==> src/rtl/histo_frame_receiver_if.sv <==
// Histogram frame receiver bus: serial input pair plus the decoded record,
// frame and error outputs. The slave side is the receiver; the master side
// drives the serial stream and observes the results.
interface histo_frame_receiver_if;
    logic        spi_clk_in;
    logic        spi_mosi_in;
    logic        bin_valid;
    logic [9:0]  bin_index;
    logic [23:0] bin_count;
    logic [7:0]  frame_id;
    logic        frame_done;
    logic [33:0] frame_total;
    logic        err_spacer;
    logic        err_abort;
    logic        err_drop;

    modport master (
        output spi_clk_in, spi_mosi_in,
        input  bin_valid, bin_index, bin_count, frame_id, frame_done,
        input  frame_total, err_spacer, err_abort, err_drop
    );

    modport slave (
        input  spi_clk_in, spi_mosi_in,
        output bin_valid, bin_index, bin_count, frame_id, frame_done,
        output frame_total, err_spacer, err_abort, err_drop
    );
endinterface

==> src/rtl/histo_frame_receiver.sv <==
// Oversampling receiver for the histogram serial stream. Rebuilds 32-bit
// words (8-bit spacer + 24-bit bin count), emits per-bin records, frame id,
// frame total, and flags spacer, abort and dropped-frame faults.
module histo_frame_receiver #(
    parameter int unsigned WORDS_PER_FRAME = 1024,
    parameter int unsigned IDLE_GAP        = 64,
    parameter int unsigned SYNC_STAGES     = 2
) (
    input  logic                  clk,
    input  logic                  reset,
    histo_frame_receiver_if.slave bus
);

    localparam int unsigned     GAP_W    = $clog2(IDLE_GAP + 1);
    localparam logic [GAP_W-1:0] GAP_MAX = GAP_W'(IDLE_GAP);
    localparam logic [9:0]      LAST_IDX = 10'(WORDS_PER_FRAME - 1);

    typedef enum logic [2:0] {WAIT_GAP, IDLE, SHIFT, EMIT, DONE} state_t;

    logic [SYNC_STAGES-1:0] sclk_sync;
    logic [SYNC_STAGES-1:0] mosi_sync;
    logic                   sclk_prev;
    logic                   spi_edge;
    logic                   spi_bit;
    logic [GAP_W-1:0]       gap_cnt;
    logic                   gap;

    state_t      state;
    logic [31:0] shift_reg;
    logic [5:0]  bit_cnt;
    logic [9:0]  word_idx;
    logic [33:0] sum;
    logic [7:0]  prev_id;
    logic        prev_valid;

    logic        bin_valid_q;
    logic [9:0]  bin_index_q;
    logic [23:0] bin_count_q;
    logic [7:0]  frame_id_q;
    logic        frame_done_q;
    logic [33:0] frame_total_q;
    logic        err_spacer_q;
    logic        err_abort_q;
    logic        err_drop_q;

    assign spi_edge = ~sclk_prev & sclk_sync[SYNC_STAGES-1];
    assign spi_bit  = mosi_sync[SYNC_STAGES-1];
    assign gap      = (gap_cnt == GAP_MAX);

    // Synchronise the serial pair and remember the previous clock level.
    always_ff @(posedge clk) begin
        if (!reset) begin
            sclk_sync <= '0;
            mosi_sync <= '0;
            sclk_prev <= 1'b0;
        end else begin
            sclk_sync[0] <= bus.spi_clk_in;
            mosi_sync[0] <= bus.spi_mosi_in;
            for (int unsigned i = 1; i < SYNC_STAGES; i++) begin
                sclk_sync[i] <= sclk_sync[i-1];
                mosi_sync[i] <= mosi_sync[i-1];
            end
            sclk_prev <= sclk_sync[SYNC_STAGES-1];
        end
    end

    // Idle-gap counter: cleared by every edge, saturates at IDLE_GAP.
    always_ff @(posedge clk) begin
        if (!reset) begin
            gap_cnt <= '0;
        end else if (spi_edge) begin
            gap_cnt <= '0;
        end else if (!gap) begin
            gap_cnt <= gap_cnt + 1'b1;
        end
    end

    // Frame state machine with registered outputs.
    always_ff @(posedge clk) begin
        if (!reset) begin
            state         <= WAIT_GAP;
            shift_reg     <= '0;
            bit_cnt       <= '0;
            word_idx      <= '0;
            sum           <= '0;
            prev_id       <= '0;
            prev_valid    <= 1'b0;
            bin_valid_q   <= 1'b0;
            bin_index_q   <= '0;
            bin_count_q   <= '0;
            frame_id_q    <= '0;
            frame_done_q  <= 1'b0;
            frame_total_q <= '0;
            err_spacer_q  <= 1'b0;
            err_abort_q   <= 1'b0;
            err_drop_q    <= 1'b0;
        end else begin
            bin_valid_q  <= 1'b0;
            frame_done_q <= 1'b0;
            err_abort_q  <= 1'b0;
            err_drop_q   <= 1'b0;
            case (state)
                WAIT_GAP: begin
                    if (gap) state <= IDLE;
                end
                IDLE: begin
                    if (spi_edge) begin
                        shift_reg <= {31'd0, spi_bit};
                        bit_cnt   <= 6'd1;
                        word_idx  <= '0;
                        sum       <= '0;
                        state     <= SHIFT;
                    end
                end
                SHIFT: begin
                    if (spi_edge) begin
                        shift_reg <= {shift_reg[30:0], spi_bit};
                        bit_cnt   <= bit_cnt + 6'd1;
                        if (bit_cnt == 6'd31) state <= EMIT;
                    end else if (gap) begin
                        // Covers both a partial word and a pause between words.
                        err_abort_q <= 1'b1;
                        sum         <= '0;
                        state       <= IDLE;
                    end
                end
                EMIT: begin
                    bin_valid_q <= 1'b1;
                    bin_count_q <= shift_reg[23:0];
                    bin_index_q <= (word_idx == '0) ? LAST_IDX : word_idx - 10'd1;
                    if (word_idx == '0) begin
                        frame_id_q <= shift_reg[31:24];
                    end else if (shift_reg[31:24] != 8'd0) begin
                        err_spacer_q <= 1'b1;
                    end
                    sum <= sum + 34'(shift_reg[23:0]);
                    if (word_idx == LAST_IDX) begin
                        state <= DONE;
                    end else begin
                        word_idx <= word_idx + 10'd1;
                        state    <= SHIFT;
                        // An edge landing here is bit 1 of the next word.
                        if (spi_edge) begin
                            shift_reg <= {shift_reg[30:0], spi_bit};
                            bit_cnt   <= 6'd1;
                        end else begin
                            bit_cnt <= 6'd0;
                        end
                    end
                end
                DONE: begin
                    frame_done_q  <= 1'b1;
                    frame_total_q <= sum;
                    err_drop_q    <= prev_valid && (frame_id_q != prev_id + 8'd1);
                    prev_id       <= frame_id_q;
                    prev_valid    <= 1'b1;
                    sum           <= '0;
                    state         <= WAIT_GAP;
                end
                default: state <= WAIT_GAP;
            endcase
        end
    end

    assign bus.bin_valid   = bin_valid_q;
    assign bus.bin_index   = bin_index_q;
    assign bus.bin_count   = bin_count_q;
    assign bus.frame_id    = frame_id_q;
    assign bus.frame_done  = frame_done_q;
    assign bus.frame_total = frame_total_q;
    assign bus.err_spacer  = err_spacer_q;
    assign bus.err_abort   = err_abort_q;
    assign bus.err_drop    = err_drop_q;

endmodule

==> src/flat_wrapper.sv <==
// flat-port wrapper written by rule: the top's interface ports become plain ports
module histo_frame_receiver_flat 
#(
    parameter int unsigned WORDS_PER_FRAME = 1024,
    parameter int unsigned IDLE_GAP        = 64,
    parameter int unsigned SYNC_STAGES     = 2
)
  (clk, reset, bus_spi_clk_in, bus_spi_mosi_in, bus_bin_valid, bus_bin_index, bus_bin_count, bus_frame_id, bus_frame_done, bus_frame_total, bus_err_spacer, bus_err_abort, bus_err_drop);
  histo_frame_receiver_if bus_i ();
  input  logic clk;
  input  logic reset;
  input wire logic [$bits(bus_i.spi_clk_in)-1:0] bus_spi_clk_in;
  input wire logic [$bits(bus_i.spi_mosi_in)-1:0] bus_spi_mosi_in;
  output wire logic [$bits(bus_i.bin_valid)-1:0] bus_bin_valid;
  output wire logic [$bits(bus_i.bin_index)-1:0] bus_bin_index;
  output wire logic [$bits(bus_i.bin_count)-1:0] bus_bin_count;
  output wire logic [$bits(bus_i.frame_id)-1:0] bus_frame_id;
  output wire logic [$bits(bus_i.frame_done)-1:0] bus_frame_done;
  output wire logic [$bits(bus_i.frame_total)-1:0] bus_frame_total;
  output wire logic [$bits(bus_i.err_spacer)-1:0] bus_err_spacer;
  output wire logic [$bits(bus_i.err_abort)-1:0] bus_err_abort;
  output wire logic [$bits(bus_i.err_drop)-1:0] bus_err_drop;
  assign bus_i.spi_clk_in = bus_spi_clk_in;
  assign bus_i.spi_mosi_in = bus_spi_mosi_in;
  assign bus_bin_valid = bus_i.bin_valid;
  assign bus_bin_index = bus_i.bin_index;
  assign bus_bin_count = bus_i.bin_count;
  assign bus_frame_id = bus_i.frame_id;
  assign bus_frame_done = bus_i.frame_done;
  assign bus_frame_total = bus_i.frame_total;
  assign bus_err_spacer = bus_i.err_spacer;
  assign bus_err_abort = bus_i.err_abort;
  assign bus_err_drop = bus_i.err_drop;
  histo_frame_receiver #(.WORDS_PER_FRAME(WORDS_PER_FRAME), .IDLE_GAP(IDLE_GAP), .SYNC_STAGES(SYNC_STAGES)) u_core (.clk(clk), .reset(reset), .bus(bus_i));
endmodule
==> config.mk <==
export PLATFORM = ihp-sg13g2
export DESIGN_NAME = histo_frame_receiver_flat
export DESIGN_NICKNAME = d
export VERILOG_FILES = /design/src/rtl/histo_frame_receiver_if.sv /design/src/rtl/histo_frame_receiver.sv /design/src/flat_wrapper.sv
export SDC_FILE = /design/constraint.sdc
export NUM_CORES = 1
export LEC_CHECK = 0
export ABC_AREA = 1
export BUFFER_PORTS_ARGS = -buffer_cell sg13g2_buf_2
export CAP_MARGIN = 40
export CORE_MARGIN = 25
export CORE_UTILIZATION = 50
export DETAILED_ROUTE_END_ITERATION = 16
export PLACE_DENSITY_LB_ADDON = 0.15
export RECOVER_POWER = 50
export SYNTH_ARGS = -nofsm -noshare
export SYNTH_HDL_FRONTEND = slang
export SYNTH_SLANG_ARGS = --single-unit
==> constraint.sdc <==
create_clock -name clk -period 4.4 [get_ports clk]
set_input_delay 0.88 -clock clk [delete_from_list [all_inputs] [get_ports clk]]
set_output_delay 0.88 -clock clk [all_outputs]
set_load 0.02 [all_outputs]
### Yosys cells after proc, flatten, opt, wreduce, memory -nomap -nowiden

Index checks and enable logic that the tools add are counted.

| cells by class | value |
|---|---|
| reductions and logical operators | 17 |
| bitwise logic cells | 5 |
| equal/unequal tests | 14 |
| multiplexer cells | 26 |
| $add $sub $neg | 6 |

Operator list:

| kind | count |
|---|---|
| 34-bit case mux with 4 select lines | 1 |
| 34-bit two-way mux | 3 |
| 32-bit two-way mux | 3 |
| 32-bit case mux with 3 select lines | 1 |
| 34-bit by 24-bit adder with 34-bit output | 1 |
| 10-bit two-way mux | 3 |
| 10-bit case mux with 2 select lines | 1 |
| 6-bit two-way mux | 3 |
| 6-bit case mux with 3 select lines | 1 |
| 3-bit two-way mux | 5 |
| 3-bit case mux with 4 select lines | 1 |
| 10-bit by 1-bit adder with 10-bit output (second input constant) | 1 |
| 10-bit equality test (second input constant) | 1 |
| 10-bit zero test | 1 |
| 10-bit by 1-bit subtractor with 10-bit output (second input constant) | 1 |
| 3-bit AND reduction | 3 |
| 8-bit by 1-bit adder with 8-bit output (second input constant) | 1 |
| 8-bit inequality test | 1 |
| 4-bit AND reduction | 2 |
| 8-bit nonzero test | 1 |
| 7-bit by 1-bit adder with 7-bit output (second input constant) | 1 |
| 7-bit equality test (second input constant) | 1 |
| 6-bit by 1-bit adder with 6-bit output (second input constant) | 1 |
| 3-bit by 2-bit equality test with 1-bit output (second input constant) | 2 |
| 17 further kinds | 28 |

| storage, ports and cells | value |
|---|---|
| bits in registers | 187 |
| output and inout port bits | 81 |
| word-level logic and storage cells | 88 |
| input bits | 4 |

### Longest topological paths before layout

Gate-level depths: netlist (run 1).

| logic depth | value |
|---|---|
| depth in word-level cells | 5 |
| gate-level depth with buffers | 28 |
| mapped depth without buffers | 28 |

### Worst setup path before layout (run 1)

No wires, ideal clock.

| timing path | value |
|---|---|
| path kind | reg-to-reg |
| from | register u_core.shift_reg[1] |
| to | register u_core.sum[33] |
| setup slack | 2577 ps |
| path buffers | 1 |
| period minus slack after synthesis | 1823 ps |
| library setup time | 121 ps |
| arrival time | 1702 ps |
| data required time | 4279 ps |
| cell stages (with the launch flop) | 27 |
| cell sequence | dfrbpq_1 -> buf_16 -> xnor2_1 -> nor2_2 -> nand2_2 -> nand2_2 -> nand2_2 -> nand2b_2 -> nand2_2 -> nand2_2 -> nand2_2 -> nand2_2 -> nand2_2 -> nand2_2 -> nand3_1 -> nand2_2 -> nand2_2 -> nand2_2 -> nand2_2 -> nand2_2 -> nand2_2 -> nand2_2 -> nand2_2 -> nand2_2 -> nand4_1 -> xnor2_1 -> nor2_1 |

| on the way | value |
|---|---|
| cells in the longest elaborated chain, start to end | 2 |

Ends and longest elaborated chain:

| item | line | RTL |
|---|---|---|
| start: declaration | histo_frame_receiver.sv:29 | `logic [31:0] shift_reg;` |
| start signal: assignment | histo_frame_receiver.sv:108 | `shift_reg <= {31'd0, spi_bit};` |
| start signal: assignment | histo_frame_receiver.sv:117 | `shift_reg <= {shift_reg[30:0], spi_bit};` |
| start signal: assignment | histo_frame_receiver.sv:144 | `shift_reg <= {shift_reg[30:0], spi_bit};` |
| 34-bit by 24-bit adder with 34-bit output | histo_frame_receiver.sv:136 | `sum <= sum + 34'(shift_reg[23:0]);` |
| 34-bit case mux with 4 select lines | histo_frame_receiver.sv:102 | `case (state)` |
| end signal: assignment | histo_frame_receiver.sv:136 |  |
| end: declaration | histo_frame_receiver.sv:32 | `logic [33:0] sum;` |

Every way passes these cells.
A chain may end at the register's enable or synchronous reset.

### Worst setup path in the final report (run 1)

| timing path | value |
|---|---|
| from | register u_core.shift_reg[1] |
| to | register u_core.sum[31] |

The elaborated chain is that of the path after synthesis.

==> results of run 1 <==
## power by group
part           switching (µW)  internal, µW
combinational            39.9          6.36
clock                     512          1080
sequential               1.06          2310
## cell families (layout without fill, tap and decap cells)
kind of cell              Yosys count  count (layout)
other                               1             187
and+or+nand+nor                   374             374
buffers and inverters             217             371
AOI/OAI and AO/OA                 300             300
xor gates and xnor gates           24              24
DFF                               187             187
## stage by stage
step	cells	setup slack, ns
2_1_floorplan	1289	2.58
3_3_place_gp	1389	2.29
3_5_place_dp	1389	2.24
4_1_cts	1443	2.24
5_1_grt	1443	1.99
6_report	1443	2.25
## synthesized netlist by cell type, types with 2 or more instances
cell type and instances:
buf_8 3, nor4_1 6, inv_1 165, a22oi_1 47, o21ai_1 117, a221oi_1 2, nand2_2 42, nor2_2 6
xor2_1 3, nor3_1 25, nor2_1 145, xnor2_1 21, buf_2 2, a21oi_1 132, nand2b_1 6, nand2_1 102
dfrbpq_1 187, nand3b_1 3, buf_1 42, and2_1 7, nand4_1 3, inv_2 3, nand3_1 25
## worst max-delay path by stage
stage / startpoint / to / slack, ns / depth (start not counted)
2_1_floorplan: u_core.shift_reg[1]$_SDFFE_PN0P_ / u_core.sum[33]$_SDFFE_PN0P_ / 2.58 / 26
3_3_place_gp: u_core.shift_reg[0]$_SDFFE_PN0P_ / u_core.sum[24]$_SDFFE_PN0P_ / 2.29 / 26
3_5_place_dp: reset / u_core.sum[26]$_SDFFE_PN0P_ / 2.24 / 8
4_1_cts: u_core.shift_reg[1]$_SDFFE_PN0P_ / u_core.sum[33]$_SDFFE_PN0P_ / 2.24 / 25
5_1_grt: u_core.shift_reg[0]$_SDFFE_PN0P_ / u_core.sum[24]$_SDFFE_PN0P_ / 1.99 / 26
6_report: u_core.shift_reg[1]$_SDFFE_PN0P_ / u_core.sum[31]$_SDFFE_PN0P_ / 2.25 / 25
## worst max-delay path: stages, from the launching register on
cell      delay (ns)
dfrbpq_1        0.27
xnor2_1         0.16
nor2_2          0.08
nand2_2         0.05
nand2_2         0.04
nand2_2         0.05
nand2b_2        0.05
nand2_2         0.06
nand2_2         0.04
nand2_2         0.06
nand2_2         0.04
nand2_2         0.05
nand2_2         0.05
nand3_1         0.13
nand2_2         0.07
nand2_2         0.07
nand2_2         0.04
nand2_2         0.05
nand2_2         0.06
nand2_2         0.06
nand2_2         0.05
nand2_2         0.05
nand2_2         0.07
nand3_1         0.16
xnor2_1         0.14
nor2_1          0.06
## routing by layer
metal	up-vias	global-route usage (%)	part of all wire (%)
Metal1	4225	-	-
Metal2	3382	17.9	51
Metal3	126	12.6	46
Metal4	0	0.256	3.2
Metal5	-	0	0
## layout make-up
cell class | instances | area, µm² | area share, %
multi-input combinational | 698 | 6250 | 30.8
tie | 187 | 1360 | 6.68
clock buffer | 49 | 1500 | 7.41
inverter | 168 | 920 | 4.53
sequential | 187 | 9160 | 45.1
clock inverter | 5 | 27.2 | 0.134
timing repair buffer | 149 | 1090 | 5.34
==> flow_summary.json, run 1 <==
{
  "hold_class": "register to register",
  "final_cell_mix": "dfrbpq_1 (187), tiehi (187), inv_1 (170)",
  "cts_setup_buffers": 0,
  "status": "complete, but fails checks",
  "antenna_cells": 0,
  "total_power_uw": 3950,
  "ys_seq_area_share_pct": 54.6,
  "period_share_pct": 48.9,
  "cp.required_ns": 4.64,
  "syn_area_per_cell_um2": 15.2,
  "finalClockSkew_ns": 0.00703,
  "drv_slew": 0,
  "start_util_pct": 50.7,
  "hold_viol_final": 0,
  "clk_path_buf_depth": 3,
  "grt_max_degree": 17,
  "route.detailed.drc": 0,
  "criticalPathCategory": "register to register",
  "fillCellCount": 1794,
  "synth_top_area_cell": "dfrbpq_1",
  "drt_iter0_drc": 367,
  "syn-cell-area_um2": 16800,
  "netlist-cell-type-count": 32,
  "start_kind": "register",
  "grt_pass1_vias": 7957,
  "vias_per_cell": 5.36,
  "synthMuxAreaShare_pct": 0,
  "clk_latency_ns": 0.37,
  "p_leak_uw": 0.887,
  "synth_comb_area_leader": "simple AND/OR/NAND/NOR gates",
  "violations": "fanout limit",
  "synthSimpleGateAreaFrac_pct": 18.3,
  "reg2reg_to": "u_core.sum[31]$_SDFFE_PN0P_",
  "dp.final_hpwl_um": 23700,
  "grt-ovfl-total": 0,
  "path_max_fanout": 7,
  "cts_buffers": 49,
  "drive_gt1_share_pct": 7.28,
  "ys_warn_count": 1,
  "ys_ff_latch": 187,
  "synth_compound_gate_area_share_pct": 16.8,
  "tns_ns": 0,
  "vdd_drop_max_uv": 3530,
  "placed_area_um2": 18900,
  "rsz0062_at_grt": "false",
  "drt_wl_total_um": 30500,
  "cts_sinks": 187,
  "reg2reg_from": "u_core.shift_reg[1]$_SDFFE_PN0P_",
  "ios": 85,
  "hold_path.startpoint": "u_core.mosi_sync[0]$_SDFF_PN0_",
  "post_cts.resized_instances": 0,
  "synth_ff_type": "dfrbpq_1",
  "antenna_found_initial": 0,
  "fin_util_pct": 61.4,
  "wl_metal4_um": 979,
  "finalInstanceArea_um2": 20300,
  "powerDensity_nw_per_um2": 194,
  "worstMarginPinSlew_ns": 0.466,
  "areaGrowthSynthToFinish_pct": 20.9,
  "gp_congestion": 0.504,
  "htreeDepth": 5,
  "nWellTaps": 0,
  "tritoncts": "built",
  "fmax_ghz": 0.465,
  "routedWlPerCell_um": 21.2,
  "antenna_left": 0,
  "synthTopCellsByArea": "dfrbpq_1 (55%), a21oi_1 (7.1%), o21ai_1 (6.3%)",
  "coreArea_um2": 33100,
  "drv_fanout": 1,
  "grt_pass1_wl_um": 49100,
  "worstPathArrival_ns": 2.39,
  "syn-instance-count": 1103,
  "synth_xor_area_share_pct": 2.07,
  "holdPathStages": 2,
  "ctsHoldBuffers": 0,
  "hold_end": "u_core.mosi_sync[1]$_SDFF_PN0_",
  "fin_crit_ns": 2.15,
  "max_cap_viol_count": 0,
  "fin_nets": 1444,
  "cts_root_buf": "buf_8",
  "clk_pin_slew_ns": 0.03,
  "dr_wl_metal3_um": 14000,
  "dieWidth_um": 233,
  "setup_viol": 0,
  "rows": 48,
  "die_h_um": 233,
  "grtUsageTotal_pct": 7.54,
  "first_pass_iters": 4,
  "vias": 7733,
  "detail_route.wirelength.metal2_um": 15500,
  "holdWs_ns": 0.253,
  "reg2reg_depth": 25,
  "io_buffers": 84,
  "cp-end-kind": "register",
  "reg2reg_setup_slack_ns": 2.25,
  "synth_top_cell_area_share_pct": 54.6,
  "slew-limit-headroom_pct": 81.4,
  "die_area_um2": 54400
}
Power figures use the tool's default switching activity.
==> inputs of run 2 (changes only) <==
ABC_AREA = 0   (was 1)
clock period = 1.93 ns   (was 4.4 ns; I/O delays follow)
==> run 2 against run 1 <==
The flow still finishes with violations (fanout limit). Non-clock buffer count increased by 90. Via count increased by 9.9%. First-iteration DRC count increased by 22%. Largest cell class unchanged. Maximum frequency increased by 14%. Sequential power increased by 130%. Synthesized cell count increased by 5.8%. Clock skew decreased by 0.0021 ns. Highest routed layer unchanged.
==> flow_summary.json, run 2 <==
{
  "die_h_um": 240,
  "die_area_um2": 57600,
  "drt_wl_total_um": 33500,
  "first_pass_iters": 4,
  "netSwitchingFraction_pct": 14.4,
  "final_common_cell": "buf_1",
  "drv_fanout": 1,
  "seqCellArea_um2": 9180,
  "hold_path.startpoint": "bus_spi_clk_in",
  "slew-limit-headroom_pct": 83.4,
  "reg2reg_depth": 11,
  "synthSimpleGateAreaFrac_pct": 22.1,
  "grtUsageTotal_pct": 7.75,
  "gp_congestion": 0.485,
  "cp-end-kind": "register",
  "cts_buffers": 49,
  "nWellTaps": 0,
  "synth_top_cell_area_share_pct": 50.7,
  "detail_route.wirelength.metal2_um": 18500,
  "fin_util_pct": 62.2,
  "hold_class": "input port to register",
  "path_buf_inv": 2,
  "criticalPathCategory": "register to register",
  "ctsHoldBuffers": 0,
  "multi_input_area_um2": 7750,
  "critical_path_depth": 11,
  "synth_top_area_cell": "dfrbpq_1",
  "syn-cell-area_um2": 18100,
  "seqPwrFrac_pct": 58.2,
  "fillCellCount": 1906,
  "clk_latency_ns": 0.37,
  "synthMuxAreaShare_pct": 1.11,
  "dp.final_hpwl_um": 25800,
  "coreArea_um2": 35100,
  "setup_viol": 0,
  "rows": 49,
  "holdWs_ns": 0.168,
  "powerDensity_nw_per_um2": 414,
  "worstPathArrival_ns": 2.14,
  "cp.required_ns": 2.18,
  "wl_metal4_um": 1030,
  "cp_cell_sequence": "xor2_1 -> nand4_1 -> or4_1 -> a221oi_1 -> o21ai_1 -> buf_4 -> buf_1 -> o21ai_1 -> a21oi_2 -> or3_1 -> a21oi_2",
  "routedWlPerCell_um": 21.9,
  "critPathTopFamily": "compound AO/OA/AOI/OAI gates",
  "fin_crit_ns": 1.89,
  "synthTopCellsByArea": "dfrbpq_1 (51%), nand2_1 (7.8%), a21oi_1 (6.2%)",
  "slowest_delay_ns": 0.24,
  "hold_end": "u_core.sclk_sync[0]$_SDFF_PN0_",
  "tritoncts": "built",
  "ys_ff_latch": 187,
  "drive_gt1_share_pct": 5.83,
  "ys_seq_area_share_pct": 50.7,
  "vias": 8502,
  "antenna_cells": 0,
  "syn-instance-count": 1167,
  "finalInstanceArea_um2": 21800,
  "cts_root_buf": "buf_8",
  "violations": "fanout limit",
  "grt_max_degree": 17,
  "fmax_ghz": 0.530,
  "intPower_uw": 7750,
  "total_power_uw": 9050,
  "htreeDepth": 5,
  "holdPathStages": 2,
  "dieWidth_um": 240,
  "dr_wl_metal3_um": 13900,
  "synth_compound_gate_area_share_pct": 14.9,
  "syn_area_per_cell_um2": 15.5,
  "status": "complete, but fails checks",
  "max_cap_viol_count": 0,
  "clkPwrFrac_pct": 40.6,
  "reg2reg_to": "u_core.sum[24]$_SDFFE_PN0P_",
  "start_util_pct": 51.4,
  "antenna_left": 0,
  "ios": 85,
  "reg2reg_from": "u_core.shift_reg[8]$_SDFFE_PN0P_",
  "highest_layer": "Metal4",
  "synth_xor_area_share_pct": 4.58,
  "grt_pass1_wl_um": 53500,
  "finalClockSkew_ns": 0.00494,
  "clk_path_buf_depth": 3,
  "grt-ovfl-total": 0,
  "synth_ff_type": "dfrbpq_1",
  "cts_sinks": 187,
  "p_switching_uw": 1300,
  "hold_viol_final": 0,
  "p_leak_uw": 0.922,
  "period_share_pct": 97.8,
  "synth_commonest_cells": "nand2_1 (194), dfrbpq_1 (187), a21oi_1 (124)",
  "worstMarginPinSlew_ns": 0.416,
  "clk_pin_slew_ns": 0.03,
  "tns_ns": 0,
  "drt_iter0_drc": 447,
  "reg2reg_setup_slack_ns": 0.04,
  "vias_per_cell": 5.57,
  "grt_pass1_vias": 8298,
  "placed_area_um2": 20200,
  "drv_slew": 0,
  "areaGrowthSynthToFinish_pct": 21.0,
  "fin_nets": 1528,
  "yosysMostFrequentCell": "nand2_1",
  "rsz0062_at_grt": "true",
  "ys_warn_count": 1,
  "final_cell_mix": "buf_1 (220), nand2_1 (194), tiehi (187)",
  "synth_comb_area_leader": "simple AND/OR/NAND/NOR gates",
  "comb_power_share_pct": 1.3,
  "antenna_found_initial": 0,
  "start_kind": "register",
  "io_buffers": 84,
  "slowest_stage": "or4_1",
  "path_max_fanout": 3,
  "netlist-cell-type-count": 33,
  "route.detailed.drc": 0,
  "vdd_drop_max_uv": 10600
}
## run 2: changes by cell type in the layout (fill, tap and decap cells not counted), sizes merged, moves of 10 or more
cell | before | now
or2 | 0 | 15
mux2 | 0 | 11
nand4 | 3 | 15
a21o | 1 | 15
nor2 | 151 | 100
nor2b | 1 | 20
xor2 | 3 | 24
xnor2 | 21 | 33
o21ai | 117 | 80
nand2 | 144 | 194
buf | 198 | 288
inv | 173 | 41
a221oi | 2 | 12
and2 | 7 | 37
## run 2: power by group through the flow
| stage | Combinational (µW) | Sequential [µW] | Clock [µW] |
|---|---|---|---|
| finish | 114 | 5260 | 3670 |
| global placement | 108 | 5310 | 0 |
| CTS | 109 | 5260 | 3730 |
| detailed placement | 109 | 5310 | 0 |
| floorplan | 80.7 | 5310 | 0 |
| global route | 133 | 5260 | 3910 |
## run 2: metrics by stage
step	instances	setup WS [ns]
2_1_floorplan	1353	0.171
3_3_place_gp	1454	0.0467
3_5_place_dp	1454	-0.0213
4_1_cts	1509	0.0322
5_1_grt	1527	-0.102
6_report	1527	0.0428
## run 2: how the worst max path moves through the flow
stage / from / to
finish: u_core.shift_reg[8]$_SDFFE_PN0P_ / u_core.sum[24]$_SDFFE_PN0P_
global route: u_core.sum[8]$_SDFFE_PN0P_ / u_core.sum[24]$_SDFFE_PN0P_
CTS: u_core.sum[1]$_SDFFE_PN0P_ / u_core.sum[24]$_SDFFE_PN0P_
detailed placement: u_core.sum[1]$_SDFFE_PN0P_ / u_core.sum[24]$_SDFFE_PN0P_
global placement: u_core.sum[1]$_SDFFE_PN0P_ / u_core.sum[24]$_SDFFE_PN0P_
floorplan: u_core.shift_reg[0]$_SDFFE_PN0P_ / u_core.sum[33]$_SDFFE_PN0P_
## run 2: cells by family (layout without fill, tap and decap cells)
group / Yosys count / after routing
compound gates: 274 / 274
other cells: 1 / 187
xor+xnor: 57 / 57
flops: 187 / 187
buf+inv: 155 / 329
mux: 11 / 11
simple gates: 482 / 482
## run 2: layout make-up
cell class,count,share of cell area (%)
timing repair buffer,239,8.37
multi-input combinational,824,35.5
tie,187,6.21
clock buffer,49,6.89
inverter,36,0.897
clock inverter,5,0.125
sequential,187,42.0
## run 2: metal layers
layer / vias to the layer above / track usage [%]
Metal1: 4581 / -
Metal2: 3700 / 20.2
Metal3: 221 / 11.6
Metal4: 0 / 0.105
Metal5: - / 0
## run 2: repair_timing
item / in CTS / in global routing
resized for setup: 0 / 24
pin swaps: 1 / 16
setup buffers: 1 / 18
setup endpoints to repair: 1 / 24
cloned: 0 / 0
==> inputs of run 3 (changes only) <==
CORE_UTILIZATION = 45   (was 50)
==> run 3 against run 2 <==
The flow still finishes with violations (fanout limit). Clock power hardly changed. Sequential share of layout area grew 0.21 points. Clock skew up 0.0050 ns. Critical endpoint unchanged.
==> flow_summary.json, run 3 (same netlist as run 2, synthesis figures left out) <==
{
  "placed_area_um2": 20200,
  "rsz0062_at_grt": "true",
  "setup_viol": 0,
  "tritoncts": "built",
  "holdWs_ns": 0.171,
  "worstMarginPinSlew_ns": 0.262,
  "gp_congestion": 0.503,
  "die_h_um": 250,
  "die_area_um2": 62700,
  "dp.final_hpwl_um": 25600,
  "cts_buffers": 49,
  "dpl.cell_count": 1453,
  "htreeDepth": 5,
  "antenna_left": 0,
  "fin_nets": 1518,
  "cp_cell_sequence": "or2_1 -> nor2b_1 -> nand4_1 -> or4_1 -> a221oi_1 -> buf_2 -> o21ai_1 -> buf_2 -> o21ai_1 -> a21oi_1 -> or3_1 -> a21oi_1",
  "period_share_pct": 94.5,
  "cp-end-kind": "register",
  "hold_class": "input port to register",
  "route.detailed.drc": 0,
  "critPathTopFamily": "simple AND/OR/NAND/NOR gates",
  "powerDensity_nw_per_um2": 416,
  "finalClockSkew_ns": 0.00992,
  "antenna_cells": 0,
  "multi_input_area_um2": 7750,
  "slowest_stage": "or4_1",
  "start_kind": "register",
  "hold_viol_final": 0,
  "status": "complete, but fails checks",
  "vias_per_cell": 5.50,
  "fmax_ghz": 0.548,
  "worstPathArrival_ns": 2.07,
  "fillCellCount": 2233,
  "final_common_cell": "buf_1",
  "criticalPathCategory": "register to register",
  "start_util_pct": 46.0,
  "first_pass_iters": 4,
  "max_cap_viol_count": 0,
  "drt_wl_total_um": 33300,
  "cts_root_buf": "buf_8",
  "slowest_delay_ns": 0.25,
  "p_leak_uw": 1.19,
  "cp.required_ns": 2.18,
  "io_buffers": 84,
  "rows": 52,
  "tns_ns": 0,
  "violations": "fanout limit",
  "drt_iter0_drc": 374,
  "fin_cells": 1517,
  "coreArea_um2": 39200,
  "ctsHoldBuffers": 0,
  "grtUsageTotal_pct": 7.12,
  "cts_sinks": 187,
  "finalInstanceArea_um2": 21700,
  "drv_fanout": 1,
  "clk_pin_slew_ns": 0.03,
  "areaGrowthSynthToFinish_pct": 20.3,
  "reg2reg_setup_slack_ns": 0.11,
  "vdd_drop_max_uv": 56200,
  "fin_util_pct": 55.3,
  "ios": 85,
  "grt-ovfl-total": 0,
  "seqCellArea_um2": 9170,
  "final_cell_mix": "buf_1 (209), nand2_1 (194), tiehi (187)",
  "grt_max_degree": 17,
  "drv_slew": 0,
  "vias": 8346,
  "clk_path_buf_depth": 3,
  "grt_pass1_wl_um": 53100,
  "antenna_found_initial": 0,
  "clk_latency_ns": 0.38,
  "path_buf_inv": 2,
  "fin_crit_ns": 1.82,
  "routedWlPerCell_um": 22.0,
  "dieWidth_um": 250,
  "grt_pass1_vias": 8453,
  "path_max_fanout": 4,
  "slew-limit-headroom_pct": 89.5,
  "drive_gt1_share_pct": 5.60,
  "nWellTaps": 0
}
[run 3: cell count changes in the layout (fill, tap and decap cells not counted), sizes merged]
cell / change
buf: -10
[run 3: final timing paths]
check                                         from                        endpoint  cells after the start
setup reg to reg  u_core.shift_reg[5]$_SDFFE_PN0P_     u_core.sum[24]$_SDFFE_PN0P_                     12
hold reg to reg     u_core.mosi_sync[0]$_SDFF_PN0_  u_core.mosi_sync[1]$_SDFF_PN0_                      1
hold / removal                     bus_spi_mosi_in  u_core.mosi_sync[0]$_SDFF_PN0_                      2
setup / recovery  u_core.shift_reg[5]$_SDFFE_PN0P_     u_core.sum[24]$_SDFFE_PN0P_                     12
[run 3: area by class of cell]
type	instances	share of cell area, %
Sequential cell	187	42.2
Multi-Input combinational cell	824	35.7
Timing Repair Buffer	229	7.91
Clock buffer	49	6.92
Tie cell	187	6.25
Inverter	36	0.902
Clock inverter	5	0.125
[run 3: metal layers]
layer / track usage (%) / share of wire [%] / vias up / wire length, µm
Metal5: 0 / 0.063 / - / 21
Metal4: 0.0556 / 1.7 / 4 / 568
Metal3: 11.4 / 44 / 109 / 14500
Metal2: 17.6 / 55 / 3668 / 18200
Metal1: - / - / 4565 / -
[run 3: through the flow]
stage | setup slack, ns | power, µW
detailed placement | 0.0400 | 5420
global placement | 0.0757 | 5420
global route | -0.000202 | 9300
finish | 0.107 | 9040
floorplan | 0.171 | 5390
CTS | 0.0357 | 9110
[run 3: worst reg2reg max path: cells and delay by family (launching register included)]
family | cells | stage delay, ns
DFF | 1 | 0.19
and+or+nand+nor | 5 | 0.74
AOI/OAI and AO/OA | 5 | 0.56
buffers and inverters | 2 | 0.22
[run 3: timing repair]
item	4_1_cts	5_1_grt
setup endpoints to repair	0	21
setup buffers	0	10
endpoints found under the hold margin	0	0
gates resized for setup	0	15
[run 3: report_power, final]
part | internal [µW] | total [µW] | switching, µW
sequential | 5260 | 5260 | 4.00
combinational | 21.1 | 112 | 91.2
clock | 2470 | 3670 | 1200
total | 7750 | 9040 | 1300
